[src/rtl/golay_pkg.sv]
// Shared constants, types and helpers for the extended Golay(24,12) stream decoder.
// Vectors are row vectors whose element 0 sits in the MSB.
package golay_pkg;

  localparam int unsigned DW = 12;
  localparam int unsigned CW = 24;

  // Symmetric and self-inverse (B * B^T = I), so t = s * B needs no transpose.
  localparam logic [DW-1:0] GolayB [DW] = '{
    12'hDC5, 12'hB8B, 12'h717, 12'hE2D, 12'hC5B, 12'h8B7,
    12'h16F, 12'h2DD, 12'h5B9, 12'hB71, 12'h6E3, 12'hFFE
  };

  typedef struct packed {
    logic [DW-1:0] data;
    logic [DW-1:0] parity;
    logic          good;
    logic          bad;
  } lane_res_t;

  function automatic logic [3:0] weight(input logic [DW-1:0] v);
    logic [3:0] w;
    w = '0;
    for (int unsigned i = 0; i < DW; i++) w = w + 4'(v[i]);
    return w;
  endfunction

  function automatic logic [DW-1:0] unit_vec(input int unsigned i);
    return {1'b1, {(DW-1){1'b0}}} >> i;
  endfunction

  // Vector-matrix product over GF(2).
  function automatic logic [DW-1:0] gmul(input logic [DW-1:0] v);
    logic [DW-1:0] r;
    r = '0;
    for (int unsigned i = 0; i < DW; i++) begin
      if (v[DW-1-i]) r = r ^ GolayB[i];
    end
    return r;
  endfunction

endpackage

[src/rtl/golay_lane_dec.sv]
// One lane: registers the received word, decodes it in a single comb step, then
// delays the result so the whole lane spans LAT register stages alongside its valid bit.
module golay_lane_dec
  import golay_pkg::*;
#(
  parameter int unsigned LAT = 5
) (
  input  logic           clk_i,
  input  logic           rst_ni,
  input  logic           valid_i,
  input  logic           mode_i,
  input  logic [DW-1:0]  data_i,
  input  logic [DW-1:0]  parity_i,
  output logic [LAT-1:0] vld_o,
  output lane_res_t      res_o
);

  logic [DW-1:0]  data_q, data_d, par_q, par_d;
  logic           mode_q, mode_d;
  logic [LAT-1:0] vld_q, vld_d;
  lane_res_t      res_q [LAT-1];
  lane_res_t      res_d [LAT-1];

  logic [DW-1:0]  syn, tsyn, err_d, err_p;
  logic           found;
  lane_res_t      dec;

  always_comb begin
    syn   = par_q ^ gmul(data_q);
    tsyn  = gmul(syn);
    found = 1'b0;
    err_d = '0;
    err_p = '0;
    if (weight(syn) <= 4'd3) begin
      found = 1'b1;
      err_p = syn;
    end
    for (int unsigned i = 0; i < DW; i++) begin
      if (!found && weight(syn ^ GolayB[i]) <= 4'd2) begin
        found = 1'b1;
        err_d = unit_vec(i);
        err_p = syn ^ GolayB[i];
      end
    end
    if (!found && weight(tsyn) <= 4'd3) begin
      found = 1'b1;
      err_d = tsyn;
    end
    for (int unsigned i = 0; i < DW; i++) begin
      if (!found && weight(tsyn ^ GolayB[i]) <= 4'd2) begin
        found = 1'b1;
        err_d = tsyn ^ GolayB[i];
        err_p = unit_vec(i);
      end
    end
    // Detect-only mode and uncorrectable words both pass the raw word.
    dec.good   = (syn == '0);
    dec.bad    = !found;
    dec.data   = (mode_q && found) ? (data_q ^ err_d) : data_q;
    dec.parity = (mode_q && found) ? (par_q ^ err_p) : par_q;
  end

  always_comb begin
    data_d   = data_i;
    par_d    = parity_i;
    mode_d   = mode_i;
    vld_d    = {vld_q[LAT-2:0], valid_i};
    res_d[0] = dec;
    for (int unsigned k = 1; k < LAT-1; k++) res_d[k] = res_q[k-1];
  end

  always_ff @(posedge clk_i or negedge rst_ni) begin
    if (!rst_ni) begin
      data_q <= '0;
      par_q  <= '0;
      mode_q <= 1'b0;
      vld_q  <= '0;
      for (int unsigned k = 0; k < LAT-1; k++) res_q[k] <= '0;
    end else begin
      data_q <= data_d;
      par_q  <= par_d;
      mode_q <= mode_d;
      vld_q  <= vld_d;
      for (int unsigned k = 0; k < LAT-1; k++) res_q[k] <= res_d[k];
    end
  end

  assign vld_o = vld_q;
  assign res_o = res_q[LAT-2];

endmodule

[src/rtl/golay_stream_decoder.sv]
// Multi-lane Golay(24,12) stream decoder: lane pipelines feed a credit-managed
// first-word-fall-through FIFO; saturating correction statistics are kept at write time.
module golay_stream_decoder
  import golay_pkg::*;
#(
  parameter int unsigned NLANES     = 1,
  parameter int unsigned LAT        = 5,
  parameter int unsigned FIFO_DEPTH = 8,
  parameter int unsigned CNT_W      = 16
) (
  input  logic                 CLK,
  input  logic                 RST_N,
  input  logic                 CORRECT_EN,
  input  logic                 IN_VALID,
  output logic                 IN_READY,
  input  logic [DW*NLANES-1:0] IN_DATA,
  input  logic [DW*NLANES-1:0] IN_PARITY,
  output logic                 OUT_VALID,
  input  logic                 OUT_READY,
  output logic [DW*NLANES-1:0] OUT_DATA,
  output logic [DW*NLANES-1:0] OUT_PARITY,
  output logic [NLANES-1:0]    OUT_GOOD,
  output logic [NLANES-1:0]    OUT_BAD,
  input  logic                 CNT_CLR,
  output logic [CNT_W-1:0]     CORR_CNT,
  output logic [CNT_W-1:0]     UNCORR_CNT
);

  localparam int unsigned AW = $clog2(FIFO_DEPTH);
  localparam int unsigned FW = 2*DW*NLANES + 2*NLANES;
  localparam logic [AW:0] DepthW = FIFO_DEPTH[AW:0];

  logic [LAT-1:0] lane_vld [NLANES];
  lane_res_t      lane_res [NLANES];
  logic           accept, push, pop;
  logic [LAT-1:0] vld_all;
  logic [AW:0]    inflight;
  logic [FW-1:0]  push_word, head_word;
  logic [DW*NLANES-1:0] push_data, push_par;
  logic [NLANES-1:0]    push_good, push_bad;
  logic [CNT_W:0] n_corr, n_bad, corr_sum, bad_sum;

  logic [AW-1:0]  wptr_q, wptr_d, rptr_q, rptr_d;
  logic [AW:0]    cnt_q, cnt_d;
  logic           rdy_en_q, rdy_en_d;
  logic [CNT_W-1:0] corr_q, corr_d, unc_q, unc_d;
  logic [FW-1:0]  mem_q [FIFO_DEPTH];

  assign accept = IN_VALID & IN_READY;

  for (genvar k = 0; k < NLANES; k++) begin : g_lane
    golay_lane_dec #(
      .LAT(LAT)
    ) u_lane (
      .clk_i   (CLK),
      .rst_ni  (RST_N),
      .valid_i (accept),
      .mode_i  (CORRECT_EN),
      .data_i  (IN_DATA[DW*k +: DW]),
      .parity_i(IN_PARITY[DW*k +: DW]),
      .vld_o   (lane_vld[k]),
      .res_o   (lane_res[k])
    );
  end

  always_comb begin
    vld_all   = '1;
    inflight  = '0;
    n_corr    = '0;
    n_bad     = '0;
    push_data = '0;
    push_par  = '0;
    push_good = '0;
    push_bad  = '0;
    for (int unsigned k = 0; k < NLANES; k++) vld_all = vld_all & lane_vld[k];
    for (int unsigned s = 0; s < LAT; s++) begin
      if (vld_all[s]) inflight = inflight + 1'b1;
    end
    for (int unsigned k = 0; k < NLANES; k++) begin
      push_data[DW*k +: DW] = lane_res[k].data;
      push_par[DW*k +: DW]  = lane_res[k].parity;
      push_good[k]          = lane_res[k].good;
      push_bad[k]           = lane_res[k].bad;
      if (!lane_res[k].good && !lane_res[k].bad) n_corr = n_corr + 1'b1;
      if (lane_res[k].bad) n_bad = n_bad + 1'b1;
    end
  end

  assign push      = vld_all[LAT-1];
  assign push_word = {push_data, push_par, push_good, push_bad};
  assign OUT_VALID = (cnt_q != '0);
  assign pop       = OUT_VALID & OUT_READY;
  // Credits cover both buffered and in-flight beats, so a push never finds the FIFO full.
  assign IN_READY  = rdy_en_q && ((cnt_q + inflight) < DepthW);

  always_comb begin
    wptr_d   = push ? wptr_q + 1'b1 : wptr_q;
    rptr_d   = pop ? rptr_q + 1'b1 : rptr_q;
    cnt_d    = cnt_q;
    rdy_en_d = 1'b1;
    if (push && !pop) cnt_d = cnt_q + 1'b1;
    if (!push && pop) cnt_d = cnt_q - 1'b1;
    corr_sum = {1'b0, corr_q} + n_corr;
    bad_sum  = {1'b0, unc_q} + n_bad;
    corr_d   = corr_q;
    unc_d    = unc_q;
    if (CNT_CLR) begin
      corr_d = '0;
      unc_d  = '0;
    end else if (push) begin
      corr_d = corr_sum[CNT_W] ? '1 : corr_sum[CNT_W-1:0];
      unc_d  = bad_sum[CNT_W] ? '1 : bad_sum[CNT_W-1:0];
    end
  end

  always_ff @(posedge CLK or negedge RST_N) begin
    if (!RST_N) begin
      wptr_q   <= '0;
      rptr_q   <= '0;
      cnt_q    <= '0;
      rdy_en_q <= 1'b0;
      corr_q   <= '0;
      unc_q    <= '0;
    end else begin
      wptr_q   <= wptr_d;
      rptr_q   <= rptr_d;
      cnt_q    <= cnt_d;
      rdy_en_q <= rdy_en_d;
      corr_q   <= corr_d;
      unc_q    <= unc_d;
    end
  end

  always_ff @(posedge CLK) begin
    if (push) mem_q[wptr_q] <= push_word;
  end

  assign head_word = OUT_VALID ? mem_q[rptr_q] : '0;
  assign {OUT_DATA, OUT_PARITY, OUT_GOOD, OUT_BAD} = head_word;
  assign CORR_CNT   = corr_q;
  assign UNCORR_CNT = unc_q;

endmodule

[config.mk]
export PLATFORM = asap7
export DESIGN_NAME = golay_stream_decoder
export DESIGN_NICKNAME = d
export VERILOG_FILES = /design/src/rtl/golay_pkg.sv /design/src/rtl/golay_lane_dec.sv /design/src/rtl/golay_stream_decoder.sv
export SDC_FILE = /design/constraint.sdc
export NUM_CORES = 1
export LEC_CHECK = 0
export BUFFER_PORTS_ARGS = -buffer_cell BUFx4_ASAP7_75t_R
export CAP_MARGIN = 20
export CORE_MARGIN = 2
export CORE_UTILIZATION = 40
export CORNER = BC
export CTS_CLUSTER_SIZE = 28
export DETAILED_ROUTE_END_ITERATION = 6
export GPL_ROUTABILITY_DRIVEN = 1
export PLACE_DENSITY = 0.7
export SLEW_MARGIN = 20
export SYNTH_ARGS = -nofsm -noshare
export SYNTH_HDL_FRONTEND = slang
export SYNTH_HIERARCHICAL = 1
export SYNTH_MINIMUM_KEEP_SIZE = 0
export SYNTH_SLANG_ARGS = --single-unit
[constraint.sdc]
# times in ps, capacitances in fF
create_clock -name CLK -period 930 [get_ports CLK]
set_input_delay 186 -clock CLK [delete_from_list [all_inputs] [get_ports CLK]]
set_output_delay 186 -clock CLK [all_outputs]
set_load 5 [all_outputs]
Word-level counts from Yosys, hierarchy flattened
Memories as Yosys holds them, arrays and structs flattened.
Cells that the tools add are included.
{ "totals": {"ff_bits": 177, "latch_bits": 0, "ramBits": 208, "rom_bits": 0, "in_bits": 30, "output_inout_bits": 60, "word_cells": 586, "memories": 1} }
{ "op_classes": {"n_addsub": 297, "n_mul": 0, "div": 0, "n_lt_le_gt_ge": 27, "eq_ne": 0, "n_shift": 0, "mux": 120, "bitwise_logic": 51, "reduce_logical": 64} }
{ "mem_list": {"columns": ["name", "depth", "width", "read_ports", "rd_clocked_by_memory_dff", "write_ports", "line", "text"], "rows": [
  ["mem_q", 8, 26, 1, 0, 1, "golay_stream_decoder.sv:47", "logic [FW-1:0] mem_q [FIFO_DEPTH];"]
]} }
{ "op_table": {"columns": ["op", "count"], "rows": [
  ["$add 4x1->4", 260],
  ["$mux 12", 66],
  ["$not 7->7", 42],
  ["$le 4x2->1 const B", 26],
  ["$mux 16", 6],
  ["$mux 11", 6],
  ["$add 1x1->2", 26],
  ["$not 11->11", 4],
  ["$xor 12x12->12", 3],
  ["$add 16x17->17", 2],
  ["$mux 1", 31],
  ["$logic_and 1x1->1", 30],
  ["$logic_not 1->1", 30],
  ["$mux 26", 1],
  ["$mux 10", 2],
  ["$mux 4", 5],
  ["$mux 9", 2],
  ["$add 4x1->4 const B", 4],
  ["$logic_not 12->1", 1],
  ["$add 3x1->3 const B", 2],
  ["$add 4x4->4", 1],
  ["$lt 4x4->1 const B", 1],
  ["$reduce_bool 2->1", 2],
  ["$reduce_bool 4->1", 1],
  ["other kinds (4)", 5]
]} }

Longest topological paths before layout
{ "depth": {"word_depth": 114, "depth_mapped": 28, "depth_no_buf": 26} }

Modules after synthesis
The synthesis kept the hierarchy.
{ "modules_own_cells": {"columns": ["module", "instances", "cells_each", "area_each_um2", "seq_area_each_um2"], "rows": [
  ["golay_stream_decoder", 1, 1390, 174.216, 76.953],
  ["golay_lane_dec", 1, 1093, 156.502, 50.797]
]} }

Worst setup path before layout
No wires, ideal clock.
{ "synth_timing": {"kind": "reg-to-reg", "startpoint": "register g_lane[0].u_lane.data_q[5]", "endpoint": "register, netlist name g_lane[0].u_lane/res_d[66]", "setup_time_ps": 14.7, "arrival_ps": 926.9, "required_ps": 915.3, "path_slack_ps": -11.6, "path_stages_with_launch": 26, "n_path_buf": 1, "synth_period_minus_slack_ps": 941.6, "cell_sequence": "DFFASRHQNx1 XNOR2x1 XNOR2x2 XNOR2x2 XNOR2x2 BUFx2 INVx1 FAx1 INVx1 XNOR2x2 XNOR2x2 INVx1 FAx1 FAx1 FAx1 FAx1 OR2x2 OA211x2 NOR2x1 NAND2x1 OR3x1 OR3x2 OR2x2 OA211x2 AO221x1 XOR2x2"} }
{ "synth_lines": {"columns": ["element", "line", "text"], "rows": [
  ["start, declared", "golay_lane_dec.sv:18", "logic [DW-1:0] data_q, data_d, par_q, par_d;"],
  ["start signal, assigned", "golay_lane_dec.sv:80", "data_q <= data_d;"]
]} }

==> flow_summary.yaml <==
run_status:
  status: "finished clean"
detailed_routing:
  drt_wl_total_mm: 7.06
  final_antenna_net_count: 0
  vias_per_cell: 7.48
  drc: 0
  drt-m2-wl_mm: 2.45
  wire_per_inst_um: 2.39
  dr_wl_m3_mm: 3.70
  wl_m4_um: 720
  vias: 22100
  dr.first_iter.drc_count: 590
  drt_first_pass_iters: 4
synthesis:
  synthSimpleGateAreaFrac_pct: 19.8
  synth-compound-area-share_pct: 16.9
  yosys_warnings: 33
  ys_ff_latch: 385
  synth-xor-area-share_pct: 7.72
  synth_comb_area_leader: "simple AND/OR/NAND/NOR gates"
  syn_avg_cell_area_um2: 0.133
  yosysSeqAreaShare_pct: 38.6
  synthAdderAreaFrac_pct: 8.36
  netlist_area_um2: 331
  ys.flop_type: "DFFHQNx1"
  synth-async-reset-ratio_pct: 46.0
  syn-instance-count: 2483
  synth.distinct_cells: 46
sta:
  fmax_mhz: 1100
  slew_viol_final: 0
  rsz0062_at_grt: "no"
  period_share_pct: 98.0
  min_period_ps: 911
  tns_ps: 0
  hold_viol: 0
  max-slew-margin-rel_pct: 33.2
  fin_skew_ps: 8.04
  worst_slew_pin_slew_ps: 214
  finalSetupViolCount: 0
setup_path:
  cp.arrival_ps: 968
  cp_top_family: "adder cells"
  cp-startpoint: "g_lane[0].u_lane/data_q[7]"
  critPathMaxFanout: 13
  end_kind: "register"
  slowest_stage: "FAx1"
  crit_chain: "XNOR2x2 > XNOR2x1 > XNOR2x1 > XNOR2x2 > FAx1 > XNOR2x2 > XNOR2x2 > XNOR2x2 > FAx1 > INVx1 > FAx1 > FAx1 > BUFx3 > FAx1 > OR2x2 > OA211x2 > NOR2x1 > NAND2x1 > OR3x1 > OR3x2 > OR2x2 > OA211x2 > AO221x1 > XOR2x2"
  worstPathRequired_ps: 987
  r2r-start: "g_lane[0].u_lane/data_q[7]"
  max_stage_delay_ps: 71
  path_buf_inv: 2
  worstSetupPathType: "reg2reg"
  startpoint_type: "register"
clock_network:
  cts_resized: 0
  cts_tree: "done"
  clock_sinks: 385
  clk_pin_slew_ps: 18
  post_cts.repair.setup_buffers: 0
  cts.path.max_buffers: 3
  cts_made_buffers: 21
  postCtsHoldBufs: 0
  h-tree-depth: 1
  root_buffer: "BUFx8"
  insertion_delay_ps: 74
global_route:
  gr-usage-all-layers_pct: 7.70
  overflow: 0
  grt_max_degree: 115
  grt_pass1_vias: 20400
  grt_pass1_wl_mm: 10.9
layout:
  nets: 2824
  drive_gt1_share_pct: 22.1
  final_cell_mix: "396 x INVx1, 259 x AO21x1, 242 x NOR2x1, 208 x DFFHQNx1, 178 x TIEHIx1"
  syn_to_final_growth_pct: 7.83
  mostFrequentLayoutCell: "INVx1"
  antennaDiodeCount: 0
hold_path:
  min-delay-path-class: "reg2reg"
  hp-start: "g_lane[0].u_lane/res_d[5]"
floorplan:
  chipHeight_um: 32.8
  io_pins: 90
  placementRows: 105
  core_area_um2: 813
  start_util_pct: 40.7
  fp.dieArea_um2: 1070
  fp.dieW_um: 32.8
place:
  routabilityCongestion: 0.616
  portBuffers: 89
  place_hpwl_mm: 4.76
run:
  max_cap_viol_count: 0
## final timing paths
path | end | slack [ps] | depth (start not counted)
max | g_lane[0].u_lane/res_d[66] | 19 | 24
min | g_lane[0].u_lane/res_o[5] | 23 | 1
max reg2reg | g_lane[0].u_lane/res_d[66] | 19 | 24
min reg2reg | g_lane[0].u_lane/res_o[5] | 23 | 1
max in group asynchronous | g_lane[0].u_lane/res_d[10] | 670 | 2
min in group asynchronous | CORR_CNT[10] | 122 | 1
## per-layer routing
layer	track usage [%]	share of wire [%]	vias to the layer above
M1	-	-	8052
M2	16.9	35	12400
M3	17.0	52	1485
M4	1.82	10	156
M5	1.30	2.6	6
M6	0	0.043	0
M7	0	0	-
## cell usage after synthesis (all sizes together), types with 3 or more instances
master	number	share of area, %
OA211	143	5.0
XNOR2	125	6.1
AND5	10	0.35
AOI21	11	0.39
DFFHQN	208	18
AO21	259	6.9
AO22	5	0.20
AND2	38	1.0
OAI22	3	0.13
AO221	27	1.2
NOR2	242	6.4
OA31	3	0.20
NOR3	5	0.24
OR5	14	0.49
INV	414	5.6
AOI211	7	0.37
AOI221	3	0.19
AND4	30	0.93
AO32	13	0.46
NAND2	150	4.0
OR4	34	1.0
DFFASRHQN	177	20
XOR2	33	1.6
OAI21	14	0.49
OA21	30	0.93
OR3	107	2.8
MAJ	24	0.95
FA	120	7.4
OR2	26	0.69
AND3	65	1.7
BUF	130	3.0
## through the flow
stage          instance area [µm²]  hold slack (ps)  std cells  setup WS, ps  utilization [%]
2_1_floorplan                  338             30.8       2659          18.2                -
3_5_place_dp                   348             31.1       2912          17.7             42.8
4_1_cts                        356             24.6       2950          13.3             43.8
6_report                       357             23.0       2952          19.0             43.9
5_1_grt                        357             24.4       2952          4.01             43.9
3_3_place_gp                   348             30.9       2912          32.5             42.8
## layout make-up
cell class,count,area [µm²]
multi-input combinational,1552,175
tap,263,7.67
clock inverter,11,1.47
tie,178,7.79
inverter,414,18.4
sequential,385,128
clock buffer,27,6.91
fill,3816,456
timing repair buffer,122,12.0
## registers in the layout, indices dropped and copies added, names as in the netlist
name / cells
CORR_CNT: 16
g_lane.u_lane/data_q: 12
wptr_q: 3
g_lane.u_lane/mode_q: 1
g_lane.u_lane/vld_o: 5
mem_q: 208
UNCORR_CNT: 16
g_lane.u_lane/par_q: 12
cnt_q: 4
g_lane.u_lane/res_d: 78
rdy_en_q: 1
g_lane.u_lane/res_o: 26
rptr_q: 3
## cells by family after synthesis
kind of cell | count (synthesis)
AND/OR/NAND/NOR | 723
buffers and inverters | 544
AO/OA/AOI/OAI | 527
flip-flops | 385
XOR/XNOR | 158
adder cells (fa/ha/maj) | 144
other | 2
Power is not shown: default switching activity piles up to over one toggle a cycle in this logic, so the estimate is an artifact.
